[config.mk]
export PLATFORM = ihp-sg13g2
export DESIGN_NAME = apb_arb_master
export DESIGN_NICKNAME = d
export VERILOG_FILES = /design/src/rtl/apb_arb_master.sv
export SDC_FILE = /design/constraint.sdc
export NUM_CORES = 1
export LEC_CHECK = 0
export BUFFER_PORTS_ARGS = -buffer_cell sg13g2_buf_2
export CORE_MARGIN = 35
export CORE_UTILIZATION = 44
export CTS_CLUSTER_SIZE = 8
export DETAILED_ROUTE_END_ITERATION = 8
export PLACE_DENSITY = 0.86
export SLEW_MARGIN = 25
export SYNTH_ARGS = -nofsm -noshare
export SYNTH_HDL_FRONTEND = slang
export SYNTH_SLANG_ARGS = --single-unit
export TNS_END_PERCENT = 50
[constraint.sdc]
create_clock -name pclock -period 0.8 [get_ports pclock]
set_input_delay 0.08 -clock pclock [delete_from_list [all_inputs] [get_ports pclock]]
set_output_delay 0.08 -clock pclock [all_outputs]
set_load 0.005 [all_outputs]
[src/rtl/apb_arb_master.sv]
//==============================================================================
// Module      : apb_arb_master
// Description : Two-requester round-robin arbiter driving a single APB master
//               port. Optional ACCESS timeout enabled by APB_ARB_TIMEOUT_EN.
// Revision    : 1.0 - initial release
//==============================================================================
`default_nettype none

module apb_arb_master #(
  parameter int ADDR_WIDTH     = 32,
  parameter int DATA_WIDTH     = 32,
  parameter int TIMEOUT_CYCLES = 16
) (
  input  logic                    pclock,
  input  logic                    presetn,
  input  logic [1:0]              req_valid,
  input  logic [1:0]              req_write,
  input  logic [2*ADDR_WIDTH-1:0] req_addr,
  input  logic [2*DATA_WIDTH-1:0] req_wdata,
  output logic [1:0]              req_grant,
  output logic [1:0]              rsp_valid,
  output logic [DATA_WIDTH-1:0]   rsp_rdata,
  output logic                    rsp_err,
  output logic                    psel,
  output logic                    penable,
  output logic                    pwrite,
  output logic [ADDR_WIDTH-1:0]   paddr,
  output logic [DATA_WIDTH-1:0]   pwdata,
  input  logic [DATA_WIDTH-1:0]   prdata,
  input  logic                    pready,
  input  logic                    pslverr
);

  typedef enum logic [1:0] {
    S_IDLE   = 2'd0,
    S_SETUP  = 2'd1,
    S_ACCESS = 2'd2
  } state_t;

  state_t r_state;
  state_t w_next;
  logic   r_prio;     // requester that wins the next tie (inverse of last served)
  logic   r_owner;    // requester owning the transfer in flight
  logic   w_winner;
  logic   w_grant;
  logic   w_done;
  logic   w_timeout;

  assign w_winner = (req_valid == 2'b11) ? r_prio : req_valid[1];

`ifdef APB_ARB_TIMEOUT_EN
  localparam int c_cnt_w = $clog2(TIMEOUT_CYCLES + 1);
  logic [c_cnt_w-1:0] r_cnt;

  always_ff @(posedge pclock or negedge presetn) begin
    if (!presetn) begin
      r_cnt <= '0;
    end else if (r_state == S_SETUP) begin
      r_cnt <= '0;
    end else if (r_state == S_ACCESS) begin
      r_cnt <= r_cnt + c_cnt_w'(1);
    end
  end

  // Fires in the last permitted ACCESS cycle when the slave is still stalling.
  assign w_timeout = (r_state == S_ACCESS) && !pready &&
                     (r_cnt == c_cnt_w'(TIMEOUT_CYCLES - 1));
`else
  localparam int c_unused_timeout = TIMEOUT_CYCLES;
  assign w_timeout = 1'b0;
`endif

  always_ff @(posedge pclock or negedge presetn) begin
    if (!presetn) begin
      r_state <= S_IDLE;
    end else begin
      r_state <= w_next;
    end
  end

  always_comb begin
    w_next  = r_state;
    w_grant = 1'b0;
    w_done  = 1'b0;
    psel    = 1'b0;
    penable = 1'b0;
    case (r_state)
      S_IDLE: begin
        if (|req_valid) begin
          w_next  = S_SETUP;
          w_grant = 1'b1;
        end
      end
      S_SETUP: begin
        psel   = 1'b1;
        w_next = S_ACCESS;
      end
      S_ACCESS: begin
        psel    = 1'b1;
        penable = 1'b1;
        if (pready || w_timeout) begin
          w_next = S_IDLE;
          w_done = 1'b1;
        end
      end
      default: w_next = S_IDLE;
    endcase
  end

  always_ff @(posedge pclock or negedge presetn) begin
    if (!presetn) begin
      paddr     <= '0;
      pwdata    <= '0;
      pwrite    <= 1'b0;
      req_grant <= 2'b00;
      rsp_valid <= 2'b00;
      rsp_rdata <= '0;
      rsp_err   <= 1'b0;
      r_prio    <= 1'b0;
      r_owner   <= 1'b0;
    end else begin
      req_grant <= 2'b00;
      rsp_valid <= 2'b00;
      if (w_grant) begin
        paddr     <= w_winner ? req_addr[2*ADDR_WIDTH-1:ADDR_WIDTH] : req_addr[ADDR_WIDTH-1:0];
        pwdata    <= w_winner ? req_wdata[2*DATA_WIDTH-1:DATA_WIDTH] : req_wdata[DATA_WIDTH-1:0];
        pwrite    <= req_write[w_winner];
        req_grant <= w_winner ? 2'b10 : 2'b01;
        r_owner   <= w_winner;
        r_prio    <= ~w_winner;
      end
      // A timeout completes with pready low, which forces an error with zero data.
      if (w_done) begin
        rsp_valid <= r_owner ? 2'b10 : 2'b01;
        rsp_rdata <= (pwrite || !pready) ? '0 : prdata;
        rsp_err   <= pslverr || !pready;
      end
    end
  end

endmodule

`default_nettype wire

[ihp-sg13g2_excerpts/config.mk]
# Excerpt of ihp-sg13g2/config.mk
# The design's config.mk overrides what is set with ?=.
export DONT_USE_CELLS += \
sg13g2_lgcp_1 \
sg13g2_sighold \
sg13g2_slgcp_1 \
sg13g2_dfrbp_2
export IO_PLACER_V ?= Metal2
export IO_PLACER_H ?= Metal3
export MIN_ROUTING_LAYER    ?= Metal2
export MAX_ROUTING_LAYER    ?= Metal5
[ihp-sg13g2_excerpts/tech.lef]
# Excerpt of ihp-sg13g2/lef/sg13g2_tech.lef
LAYER Metal1
  TYPE ROUTING ;
  DIRECTION HORIZONTAL ;
  PITCH 0.42 ;
  WIDTH 0.16 ;
END Metal1
LAYER Metal2
  TYPE ROUTING ;
  DIRECTION VERTICAL ;
  PITCH 0.48 ;
  WIDTH 0.20 ;
END Metal2
LAYER Metal3
  TYPE ROUTING ;
  DIRECTION HORIZONTAL ;
  PITCH 0.42 ;
  WIDTH 0.20 ;
END Metal3
LAYER Metal4
  TYPE ROUTING ;
  DIRECTION VERTICAL ;
  PITCH 0.48 ;
  WIDTH 0.20 ;
END Metal4
LAYER Metal5
  TYPE ROUTING ;
  DIRECTION HORIZONTAL ;
  PITCH 0.42 ;
  WIDTH 0.20 ;
END Metal5
# Excerpt of ihp-sg13g2/lef/sg13g2_stdcell.lef
SITE CoreSite
  CLASS CORE ;
  SIZE 0.48 BY 3.78 ;
END CoreSite
[ihp-sg13g2_excerpts/setRC.tcl]
# Excerpt of ihp-sg13g2/setRC.tcl
# kohm/um and pF/um, for estimates until the routed wires are extracted.
set_layer_rc -layer Metal2 -resistance 2.53519E-03 -capacitance 1.69121E-04
set_layer_rc -layer Metal3 -resistance 1.54329E-03 -capacitance 1.82832E-04
set_layer_rc -layer Metal4 -resistance 6.31424E-04 -capacitance 1.66454E-04
set_layer_rc -layer Metal5 -resistance 6.84051E-04 -capacitance 8.57431E-05
set_wire_rc -signal -resistance 2.07259E-03 -capacitance 1.73072E-04
set_wire_rc -clock -resistance 2.48603E-03 -capacitance 1.44812E-04
[ihp-sg13g2_excerpts/cells.lib]
/* Excerpt of the cell library that the flow read, with its values unchanged. Cells: for some kinds
   of gate, the type with the most total area after synthesis (run 1). It also covers part of the
   worst setup path after synthesis (run 1). Some of that path's arcs have their delay table, in
   full. Further tables are examples, with their first few index points only. Everything else is
   left out. */
/* ihp-sg13g2/lib/sg13g2_stdcell_typ_1p20V_25C.lib */
library (sg13g2_stdcell_typ_1p20V_25C) {
  delay_model : table_lookup;
  capacitive_load_unit (1,pf);
  leakage_power_unit : "1pW";
  time_unit : "1ns";
  voltage_unit : "1V";
  nom_temperature : 25;
  nom_voltage : 1.2;
  operating_conditions (sg13g2_stdcell_typ_1p20V_25C) {
    process : 1;
    temperature : 25;
    voltage : 1.2;
  }
  power_lut_template (POWER_7x7ds1) {
    variable_1 : input_transition_time;
    variable_2 : total_output_net_capacitance;
  }
  lu_table_template (TIMING_DELAY_7x7ds1) {
    variable_1 : input_net_transition;
    variable_2 : total_output_net_capacitance;
  }
  power_lut_template (passive_POWER_7x1ds1) {
    variable_1 : input_transition_time;
  }
  cell (sg13g2_buf_4) {
    area : 14.5152;
    pin (X) {
      direction : "output";
      function : "A";
      max_capacitance : 1.2;
      timing () {
        related_pin : "A";
        timing_sense : positive_unate;
        timing_type : combinational;
        cell_fall (TIMING_DELAY_7x7ds1) {
          index_1 ("0.0186, 0.0966, 0.174, 0.3294, 0.6408, 1.263, 2.5074");
          index_2 ("0.001, 0.0936, 0.156, 0.2592, 0.432, 0.72, 1.2");
          values ( \
            "0.0624446, 0.126646, 0.162059, 0.219971, 0.3164, 0.47678, 0.744084", \
            "0.0998451, 0.165055, 0.200625, 0.258456, 0.354944, 0.515315, 0.782426", \
            "0.124525, 0.191821, 0.227359, 0.285247, 0.381483, 0.541902, 0.809068", \
            "0.159644, 0.231784, 0.267445, 0.325087, 0.421314, 0.581694, 0.848629", \
            "0.206049, 0.287523, 0.324136, 0.381138, 0.476863, 0.636349, 0.903047", \
            "0.260422, 0.356317, 0.393672, 0.451581, 0.546171, 0.704788, 0.970741", \
            "0.316414, 0.433542, 0.476436, 0.536923, 0.632485, 0.792146, 1.05667" \
          );
        }
      }
    }
    pin (A) {
      direction : "input";
      capacitance : 0.00370215;
    }
  }
  cell (sg13g2_buf_8) {
    area : 23.5872;
    cell_leakage_power : 692.69;
    pin (X) {
      direction : "output";
      function : "A";
      max_capacitance : 2.4;
    }
    pin (A) {
      direction : "input";
      capacitance : 0.00856578;
    }
  }
  cell (sg13g2_dfrbpq_1) {
    area : 48.9888;
    cell_leakage_power : 510.516;
    pin (Q) {
      direction : "output";
      function : "IQ";
      max_capacitance : 0.3;
      timing () {
        related_pin : "CLK";
        timing_sense : non_unate;
        timing_type : rising_edge;
        cell_fall (TIMING_DELAY_7x7ds1) {
          index_1 ("0.0186, 0.0966, 0.174, 0.3294, 0.6408, 1.263, 2.5074");
          index_2 ("0.001, 0.0234, 0.039, 0.0648, 0.108, 0.18, 0.3");
          values ( \
            "0.154285, 0.209118, 0.243731, 0.300859, 0.396453, 0.555453, 0.820278", \
            "0.191894, 0.246853, 0.281603, 0.338701, 0.434144, 0.593605, 0.857955", \
            "0.217177, 0.272107, 0.306819, 0.363899, 0.459339, 0.618299, 0.883161", \
            "0.253708, 0.308658, 0.343414, 0.400468, 0.495945, 0.654813, 0.919667", \
            "0.304544, 0.359502, 0.394272, 0.451322, 0.546755, 0.705678, 0.97054", \
            "0.373717, 0.428682, 0.463415, 0.520528, 0.615938, 0.774976, 1.03977", \
            "0.460282, 0.51517, 0.549932, 0.607023, 0.702482, 0.861511, 1.12629" \
          );
        }
      }
    }
    pin (CLK) {
      direction : "input";
      capacitance : 0.00276968;
      internal_power () {
        rise_power (passive_POWER_7x1ds1) {
          index_1 ("0.0186, 0.0966");
          values ( \
            "0.0110468, 0.0106605" \
          );
        }
      }
    }
    pin (D) {
      direction : "input";
      capacitance : 0.00141962;
    }
    pin (RESET_B) {
      direction : "input";
      capacitance : 0.00508666;
    }
    ff (IQ,IQN) {
      clear : "RESET_B'";
      clocked_on : "CLK";
      next_state : "D";
    }
  }
  cell (sg13g2_nand3_1) {
    area : 9.072;
    pin (Y) {
      direction : "output";
      function : "!(A*B*C)";
      max_capacitance : 0.3;
      timing () {
        related_pin : "B";
        timing_sense : negative_unate;
        timing_type : combinational;
        cell_fall (TIMING_DELAY_7x7ds1) {
          index_1 ("0.0186, 0.0966, 0.174, 0.3294, 0.6408, 1.263, 2.5074");
          index_2 ("0.001, 0.0234, 0.039, 0.0648, 0.108, 0.18, 0.3");
          values ( \
            "0.0533148, 0.188643, 0.281644, 0.435409, 0.692412, 1.12095, 1.83511", \
            "0.0793009, 0.223065, 0.316535, 0.470481, 0.727995, 1.15692, 1.87092", \
            "0.0964369, 0.254611, 0.349713, 0.504202, 0.761771, 1.19054, 1.9057", \
            "0.119542, 0.308527, 0.411013, 0.569884, 0.82877, 1.25777, 1.97299", \
            "0.151558, 0.395689, 0.514605, 0.689952, 0.960926, 1.39386, 2.10871", \
            "0.19783, 0.52577, 0.675432, 0.886294, 1.19177, 1.65365, 2.38264", \
            "0.268195, 0.709684, 0.911292, 1.18024, 1.55747, 2.09096, 2.88425" \
          );
        }
      }
    }
    pin (A) {
      direction : "input";
      capacitance : 0.00287977;
    }
    pin (B) {
      direction : "input";
      capacitance : 0.00300949;
    }
    pin (C) {
      direction : "input";
      capacitance : 0.00297917;
    }
  }
  cell (sg13g2_nand4_1) {
    area : 10.8864;
    cell_leakage_power : 91.5718;
    pin (Y) {
      direction : "output";
      function : "!(A*B*C*D)";
      max_capacitance : 0.3;
      internal_power () {
        related_pin : "D";
        rise_power (POWER_7x7ds1) {
          index_1 ("0.0186, 0.0966");
          index_2 ("0.001, 0.0234, 0.039");
          values ( \
            "0.00263713, 0.00259477, 0.00259175", \
            "0.00240867, 0.00250077, 0.00244315" \
          );
        }
      }
    }
    pin (A) {
      direction : "input";
      capacitance : 0.00287103;
    }
    pin (B) {
      direction : "input";
      capacitance : 0.00301034;
    }
    pin (C) {
      direction : "input";
      capacitance : 0.00302907;
    }
    pin (D) {
      direction : "input";
      capacitance : 0.00299934;
    }
  }
  cell (sg13g2_o21ai_1) {
    area : 9.072;
    cell_leakage_power : 126.64;
    pin (Y) {
      direction : "output";
      function : "!((A1+A2)*B1)";
      max_capacitance : 0.3;
    }
    pin (A1) {
      direction : "input";
      capacitance : 0.00337155;
    }
    pin (A2) {
      direction : "input";
      capacitance : 0.0033406;
    }
    pin (B1) {
      direction : "input";
      capacitance : 0.00320963;
    }
  }
}
# Word-level counts from Yosys, hierarchy flattened
# Index checks and enable logic that the tools add are counted.
# totals
regBits	106
rom_bits	0
wordCells	43
out_inout_bits	104
ram_bits	0
n_memories	0
latch_bits	0
# op_classes
order_cmp	1
n_reduce_logical	7
eq_ne	5
multipliers	0
n_addsub	0
shift	0
n_div	0
n_bitwise	1
muxes	19
# op_table
cell	count
two-way mux 32 bit	3
two-way mux 2 bit	6
two-way mux 1 bit	9
one-hot mux 2 bit (3 select lines)	1
== test 2 bit (second input constant)	2
!= test 2 bit (second input constant)	2
OR reduction 2 bit	2
== test 2 x 1 -> 1 bit (second input constant)	1
zero test 2 bit	1
logical OR 1 bit	2
< comparator 1 x 2 -> 1 bit (second input constant)	1
AND reduction 2 bit	1
zero test 1 bit	1
inverter 1 bit	1

# Depth between registers and ports, before layout
# Gate-level depths: netlist (run 1).
# depth
ltp_word	4
ltp_mapped	6

# Worst setup path after synthesis (run 1)
# OpenSTA, ideal clock, no wires.
# synth_path
path_kind	register -> register
start	register r_state[1]
end	register pwdata[12]
required_time_ns	0.674
setup_time_ns	0.126
path_buffers	3
arrival_ns	0.700
slack_ns	-0.026
path_stages_with_launch	7
cell_sequence	dfrbpq_1 > or2_1 > buf_4 > buf_16 > buf_16 > o21ai_1 > nand3_1
# synth_between
elab_chain_cells	2
# synth_rtl
element	line	text
start: declaration	40	state_t r_state;
start signal: assignment	77	r_state <= w_next;
zero test 2 bit	87	case (r_state)
two-way mux 1 bit	87	
end signal: assignment	126	pwdata <= w_winner ? req_wdata[2*DATA_WIDTH-1:DATA_WIDTH] : req_wdata[DATA_WIDTH-1:0];
end: declaration	28	output logic [DATA_WIDTH-1:0] pwdata,
# Every way passes these cells.
# A chain may end at the register's enable or synchronous reset.

# Final worst setup path (run 1)
# layout_path
start	register r_state[1]
end	register paddr[15]
# layout_between
elab_chain_cells	2
# layout_rtl
element	line	text
zero test 2 bit	87	
two-way mux 1 bit	87	
end signal: assignment	125	paddr <= w_winner ? req_addr[2*ADDR_WIDTH-1:ADDR_WIDTH] : req_addr[ADDR_WIDTH-1:0];
end: declaration	27	output logic [ADDR_WIDTH-1:0] paddr,
# Every way passes these cells.

# The excerpt's cells in the synthesized netlist (run 1)
# synth_cells_by_type
lib_cell	count	area_um2
dfrbpq_1	106	5192.8
nand4_1	130	1415.2
o21ai_1	98	889.1
nand3_1	65	589.7
buf_8	16	377.4
buf_4	17	246.8
types not in the excerpt (15)	123	1275.5
all cells	555	9986.5

# Cell delays on the worst setup path before layout (run 1)
# OpenSTA, ideal clock, no wires.
# synth_launch
path_kind	register -> register
launch_clk_at_ns	0.0000
# synth_arcs
lib_cell	arc	edges	in_slew_ns	fanout	load_pF	cell_delay_ns	out_arrival_ns
dfrbpq_1	CLK to Q	rise to fall	0.0000	5	0.0163	0.1828	0.1828
or2_1	A to X	fall to fall	0.0584	1	0.0036	0.1151	0.2979
buf_4	A to X	fall to fall	0.0302	2	0.0203	0.0814	0.3793
buf_16	A to X	fall to fall	0.0308	10	0.1002	0.0866	0.4659
buf_16	A to X	fall to fall	0.0348	10	0.0328	0.0765	0.5424
o21ai_1	A1 to Y	fall to rise	0.0227	1	0.0031	0.0832	0.6256
nand3_1	B to Y	rise to fall	0.0734	1	0.0014	0.0743	0.6999
# synth_capture
arrival_ns	0.6999
required_time_ns	0.6738
slack_ns	-0.0261

==> results by group, run 1 <==
Timing
  • WHS: ~0.0043 ns
  • Rel. slew slack: 0.899
  • Setup Skew: about 0.008 ns
  • Setup violators final: about 110
  • Unrepaired setup endpoints after global routing: yes
  • Tmin final: between 1 and 1.5 ns
  • Max-fanout violation count: 1
  • Fmax: 0.956 GHz
  • Final Slew Violations: 0
  • Final Hold Fails: 0
  • Worst slew pin tran: ~0.25 ns
  • Part of the cycle the worst path needs: 1.31
  • Post-route worst setup slack: -0.246 ns

Power and ir drop
  • Pleak: between 500 and 600 nW
  • Comb power frac: 0.463
  • Clock Power Share: 0.153
  • Cell Pwr Density: around 1700 nW/um2
  • Reg power frac: 0.384
  • Switching Fraction: 0.286
  • Psw: between 8 and 9 mW
  • Int Pwr: between 20 and 25 mW
  • VDD IR-drop max: 0.0169 V

Setup path
  • CP Max Fanout: 8
  • CP Cell Sequence: or2_2, buf_8, buf_16, buf_16, o21ai_1, nand3_1
  • CP max stage cell: dfrbpq_2
  • Critical path class: flop to flop
  • Critical Path RT: 0.94 ns
  • R2R Setup Slk: -0.25 ns
  • FF-to-FF Start: r_state[1]
  • CP Data Arrival Time: roughly 1.2 ns
  • CP endpoint kind: flop
  • Reg2reg end: paddr[15]
  • CP dominant cell by count: buf_16
  • Crit path buffers/inverters: 3
  • Startpoint Class: flop
  • Delay-heaviest family, CP: simple AND/OR/NAND/NOR gates
  • Reg2reg path depth: 6
  • Slowest stage delay, CP: approximately 0.2 ns

Global route
  • Vias in the first global route: ~7.1k
  • Total track usage: 0.115
  • Initial antenna violation count: 0
  • Congestion Overflow GR: 0
  • Largest net degree at the start of global routing: 17
  • First-pass GRT wire length: 61100 um

Synthesis
  • Simple-gate portion of the synthesized area: 0.267
  • Synth top area share: 0.520
  • Syn Nets: 723
  • Most frequent cells after synthesis: 130 x nand4_1, 106 x dfrbpq_1, 98 x o21ai_1, 65 x nand3_1, 35 x nand2b_1
  • Synth area leader: dfrbpq_1
  • Mapped Area: between 9000 and 10000 um2
  • Avg Inst Size Synth: between 15 and 20 um2
  • Ys flop type: dfrbpq_1
  • #FFs+latches synth: 106
  • Complex-gate fraction of the synthesized area: 0.0916
  • Distinct cell type count after synthesis: 21
  • Xor/xnor share of the synthesized area: 0
  • Multiplexer area fraction after synthesis: 0.00182
  • Most frequent cell after synthesis: nand4_1
  • Seq/Total Area, Yosys: 0.520
  • Synthesis Warnings: 1
  • Syn Inst Count: between 500 and 600
  • Synth top area cells: dfrbpq_1 52%, nand4_1 14%, o21ai_1 8.9%, nand3_1 5.9%, buf_8 3.8%
  • Main combinational cell family by area after synthesis: simple AND/OR/NAND/NOR gates

Finish
  • Final Non-Filler Cells: approximately 1.1k
  • Area grow syn2layout: 84.0%
  • Antenna cells: 0
  • Fraction of layout cells with a size suffix above 1: 0.410
  • Nets: 1269

Min path
  • Hold path startpoint: req_addr[55]
  • Worst Hold Path Cells: 3
  • HP Class: input pin to flop
  • Hold Path End: paddr[23]

Clock tree
  • CTS tree: done
  • Num CTS Buffers: 17
  • Worst-Skew Late Latency: roughly 0.3 ns
  • Clock Tree Root: buf_8
  • H-tree depth: 4
  • Clock transition at path regs: around 0.03 ns
  • Sink Count: about 110
  • Max clock buf depth: 2

Floorplan
  • Initial Util: 0.451
  • Die W: between 200 and 250 um
  • Ports: about 270
  • Die Span Y: 221 um
  • # rows: 39
  • Die area: 48700 um2
  • Core area: 22100 um2
  • N_taps: 0

Route
  • DRC Markers: 0
  • Metal3 WL post-DR: 18300 um
  • Final ANT Viol Nets: 0
  • DR vias: around 8k
  • Wl on Metal2: approximately 24000 um
  • DR WL Metal4: approximately 5500 um
  • Routed wire length: roughly 48000 um
  • WL per Instance: roughly 43 um
  • DRT Pass-1 Iters: 5
  • Initial DRC Count: 843
  • Via/cell ratio: roughly 7.1

Placement
  • PortBufs: 271
  • Placer Congestion: ~0.61
  • Hpwl dp: about 28000 um
  • Dpl ws: -0.316 ns
  • Placed Cells: ~910

Job
  • Max cap viols: 0

Outcome
  • Failing checks: max-fanout violations, negative setup slack
  • Outcome: finished with violations
-- flip-flops by register name, indices dropped and copies added, names as in the netlist --
| signal | cells |
|---|---|
| paddr | 32 |
| pwdata | 32 |
| pwrite | 1 |
| r_owner | 1 |
| r_prio | 1 |
| r_state | 2 |
| req_grant | 2 |
| rsp_err | 1 |
| rsp_rdata | 32 |
| rsp_valid | 2 |
-- final cells by class --
cell class	count	area (um2)
Clock buffer	17	749
Clock inverter	6	32.7
Fill cell	625	3770
Inverter	3	20.0
Multi-Input combinational cell	374	3680
Sequential cell	106	5200
Timing Repair Buffer	599	8690
-- repair_timing --
item / in CTS / in global routing
setup buffers: 19 / 14
pin swaps: 113 / 67
hold buffers: 147 / 2
endpoints found under the hold margin: 94 / 2
resized for setup: 91 / 72
endpoints found under the setup margin: 100 / 107
-- power groups by stage --
| stage | Combinational, mW | Clock, mW | Sequential, mW |
|---|---|---|---|
| global placement | 8.94 | 0 | 11.5 |
| finish | 14.2 | 4.70 | 11.8 |
| global route | 14.9 | 4.87 | 11.9 |
| floorplan | 5.00 | 0 | 11.4 |
| detailed placement | 9.19 | 0 | 11.6 |
| CTS | 12.0 | 4.63 | 11.5 |
-- cell families (layout without fill, tap and decap cells) --
group / count (synthesis) / after routing
AND/OR/NAND/NOR: 273 / 273
flip-flops: 106 / 106
AO/OA/AOI/OAI: 100 / 100
buffers and inverters: 75 / 625
multiplexers: 1 / 1
-- metal layers --
metal / part of all wire / global-route usage
Metal2: 0.50 / 0.303
Metal3: 0.38 / 0.161
Metal4: 0.12 / 0.0125
Metal5: 0.0017 / 0
-- worst min-delay path: cells and delay by family --
kind,cells,cell delay (ns)
buffers and inverters,1,0.06
and+or+nand+nor,2,0.12
-- placed cells by master (no fill, tap or decap), drive strengths merged --
| master | Yosys | final |
|---|---|---|
| nor2 | 4 | 4 |
| and3 | 2 | 2 |
| a21o | 2 | 2 |
| buf | 72 | 467 |
| nand4 | 130 | 130 |
| inv | 3 | 9 |
| nand3b | 1 | 1 |
| nand3 | 65 | 65 |
| o21ai | 98 | 98 |
| mux2 | 1 | 1 |
| dfrbpq | 106 | 106 |
| nand2b | 36 | 36 |
| or2 | 1 | 1 |
| dlygate4sd3 | 0 | 149 |
| nand2 | 34 | 34 |
-- stage by stage --
step / TNS, ns / total power, mW / instance area, um2 / utilization
finish: -12.04 / 30.7 / 18400 / 0.830
global route: -15.96 / 31.7 / 18400 / 0.830
CTS: -7.11 / 28.1 / 17600 / 0.793
detailed placement: -9.32 / 20.8 / 13400 / 0.604
global placement: -5.48 / 20.4 / 13300 / 0.603
floorplan: -0.0708 / 16.4 / 9990 / -
-- worst max path at each step --
stage / start / to / cells after the start / slack [ns]
floorplan: r_state[1] / pwdata[22] / 6 / -0.003
global placement: r_state[1] / pwdata[1] / 6 / -0.1
detailed placement: r_state[0] / rsp_rdata[8] / 7 / -0.32
CTS: r_state[0] / psel / 4 / -0.12
global route: r_state[1] / paddr[15] / 6 / -0.25
finish: r_state[1] / paddr[15] / 6 / -0.25
(Power assumes the default switching activity.)
==> run 2, diff against run 1 <==
--- a/config.mk
+++ b/config.mk
@@ -6,13 +6,14 @@
 export NUM_CORES = 1
 export LEC_CHECK = 0
 export BUFFER_PORTS_ARGS = -buffer_cell sg13g2_buf_2
+export CAP_MARGIN = 20
 export CORE_MARGIN = 35
 export CORE_UTILIZATION = 44
 export CTS_CLUSTER_SIZE = 8
 export DETAILED_ROUTE_END_ITERATION = 8
+export MAX_ROUTING_LAYER = Metal4
 export PLACE_DENSITY = 0.86
 export SLEW_MARGIN = 25
 export SYNTH_ARGS = -nofsm -noshare
 export SYNTH_HDL_FRONTEND = slang
 export SYNTH_SLANG_ARGS = --single-unit
-export TNS_END_PERCENT = 50
==> run 2 against run 1 <==
Against the previous run:
- the run still ends with max-fanout violations, negative setup slack unresolved
- worst hold slack got worse by 0.0017 ns
- cell count grew 2.1%
- clock power grew 5.5%
- worst setup slack got worse by 0.029 ns
- total power is 0.43% lower
- fmax decreased by 2.7%
- core utilization down 0.33 points
- wire length up 2.9%
- global-route usage is 4.9 points higher
- critical path type unchanged
- largest power group unchanged
- highest routed layer is now Metal4
==> results by group, run 2 (synthesis gave the netlist of run 1 again) <==
Outcome
  • Outcome: finished with violations
  • Failing checks: max-fanout violations, negative setup slack

Job
  • Max cap viols: 0 (unchanged)

Setup path
  • WP depth: 6 (unchanged)
  • Slowest stage delay, CP: 0.20 ns (about the same)
  • Delay-heaviest family, CP: simple AND/OR/NAND/NOR gates
  • CP Cell Sequence: or2_2, buf_1, buf_8, buf_8, o21ai_1, nand3_1
  • Critical path class: flop to flop
  • Startpoint Class: flop
  • CP max stage cell: dfrbpq_2
  • R2R Setup Slk: -0.27 ns (-0.03 ns)
  • Reg2reg end: pwdata[9]
  • Crit path buffers/inverters: 3 (unchanged)
  • CP Data Arrival Time: 1.23 ns (+0.04 ns)
  • Timing startpoint of the critical path: r_state[1]
  • CP Max Fanout: 6 (-2)
  • Critical Path Sink: pwdata[9]
  • CP endpoint kind: flop
  • Reg2reg path depth: 6 (unchanged)
  • Critical Path RT: 0.96 ns (+0.02 ns)
  • FF-to-FF Start: r_state[1]
  • CP dominant cell by count: buf_8

Clock tree
  • H-tree depth: 4 (unchanged)
  • Sink Count: 106 (unchanged)
  • Num CTS Buffers: 17 (unchanged)
  • Worst-Skew Late Latency: 0.30 ns (about the same)
  • CTS tree: done
  • Max clock buf depth: 2 (unchanged)
  • Clock Tree Root: buf_8
  • Clock transition at path regs: 0.03 ns (about the same)

Floorplan
  • Core area: 22100 um2 (unchanged)
  • Initial Util: 0.451 (unchanged)
  • Die Span Y: 221 um (unchanged)
  • Die W: 221 um (unchanged)
  • # rows: 39 (unchanged)
  • Die area: 48700 um2 (unchanged)
  • Ports: 272 (unchanged)
  • N_taps: 0 (unchanged)

Route
  • Final ANT Viol Nets: 0 (unchanged)
  • DRT Pass-1 Iters: 5 (unchanged)
  • Routed wire length: 49200 um (+2.9%)
  • DRC Markers: 0 (unchanged)
  • Initial DRC Count: 946 (+12%)
  • Via/cell ratio: 7.04 (-0.31%)
  • DR vias: 7938 (+1.8%)
  • WL per Instance: 43.6 um (+0.79%)

Timing
  • Post-route worst setup slack: -0.275 ns (-0.0290 ns)
  • Tmin final: 1.07 ns (+0.0290 ns)
  • Final Slew Violations: 0 (unchanged)
  • Setup violators final: 106 (+0.95%)
  • WHS: 0.00267 ns (-0.00166 ns)
  • Worst slew pin tran: 0.262 ns (+0.00942 ns)
  • Setup Skew: 0.00821 ns (+0.000200 ns)
  • Unrepaired setup endpoints after global routing: yes
  • Fmax: 0.930 GHz (-2.7%)
  • Final Hold Fails: 0 (unchanged)
  • Max-fanout violation count: 1 (unchanged)
  • Part of the cycle the worst path needs: 1.34 (+0.0362)
  • Rel. slew slack: 0.895 (-0.00376)

Global route
  • First-pass GRT wire length: 62500 um (+2.4%)
  • Congestion Overflow GR: 0 (unchanged)
  • Vias in the first global route: 7087 (+0.43%)
  • Total track usage: 0.164 (+0.0495)
  • Largest net degree at the start of global routing: 17 (unchanged)
  • Initial antenna violation count: 1 (+1)

Finish
  • Area grow syn2layout: 83.3%
  • Most common cell after layout, fill and taps aside: buf_2
  • Final core utilization: 0.826 (-0.00328)
  • Most frequent cells in the layout: 289 x buf_2, 150 x dlygate4sd3_1, 130 x nand4_1
  • Layout fillers: 625 (unchanged)
  • Top flop regs: paddr x32, pwdata x32, rsp_rdata x32
  • Design Area, Final: 18300 um2 (-0.40%)
  • Fraction of layout cells with a size suffix above 1: 0.388 (-0.0222)
  • Nets: 1282 (+1.0%)

Min path
  • Hold path startpoint: req_wdata[49]
  • HP Class: input pin to flop

Placement
  • PortBufs: 271 (unchanged)
  • Placer Congestion: 0.794 (+30%)
  • Hpwl dp: 28500 um (+0.41%)
  • DP Area: 13500 um2 (+0.72%)

Power and ir drop
  • Cell Pwr Density: 1670 nW/um2 (about the same)
  • Pleak: 505 nW (about the same)
  • VDD IR-drop max: 0.0212 V (+25%)
## run 2: layout make-up
type | instances | area, um2 | area share
diodes | 1 | 5.44 | 0.000297
clock buffers | 26 | 815 | 0.0445
clock inverters | 6 | 32.7 | 0.00178
inverters | 3 | 16.3 | 0.000892
multi-input cells | 374 | 3660 | 0.200
flip-flops and latches | 106 | 5200 | 0.284
repair buffers | 612 | 8570 | 0.468
## run 2: stage by stage
step	cells	total power, mW	worst slack (ns)	setup TNS (ns)
global route	1128	31.5	-0.310	-15.86
CTS	1105	27.9	-0.124	-6.49
global placement	920	20.3	-0.0745	-3.14
floorplan	555	16.4	0.00548	0
finish	1128	30.5	-0.275	-12.62
detailed placement	924	20.7	-0.272	-9.80
## run 2: where the power goes
group          switching [mW]  internal (mW)  total [mW]
clock                    1.82           3.15        4.96
combinational            6.04           7.75        13.8
sequential               1.12           10.7        11.8
## run 2: tightest hold or removal path, cell delays in order
cell     delay (ns)
buf_2          0.06
nand4_1        0.05
nand3_1        0.07
## run 2: worst min path at each step
| stage | end | slack, ns | depth (start not counted) |
|---|---|---|---|
| 4_1_cts | paddr[13] | 0.0003 | 3 |
| 3_3_place_gp | r_state[1] | 0.25 | 2 |
| 3_5_place_dp | r_state[1] | 0.24 | 2 |
| 5_1_grt | paddr[19] | -0.01 | 3 |
| 2_1_floorplan | r_state[1] | 0.16 | 1 |
| 6_report | pwdata[17] | 0.003 | 3 |
## run 2: per-layer routing
layer   share of wire  wire [um]  global-route usage  vias up
Metal2           0.49      24200               0.311     3844
Metal5              0          0                   -        -
Metal4           0.14       6850              0.0276        0
Metal3           0.37      18100               0.156      796
Metal1              -          -                   -     3298
## run 2: repair_timing
item | CTS | global route
setup endpoints to repair | 97 | 106
hold endpoints to repair | 91 | 7
setup buffers | 9 | 15
hold buffers | 141 | 9
pin swaps | 110 | 59
gates resized for setup | 91 | 54
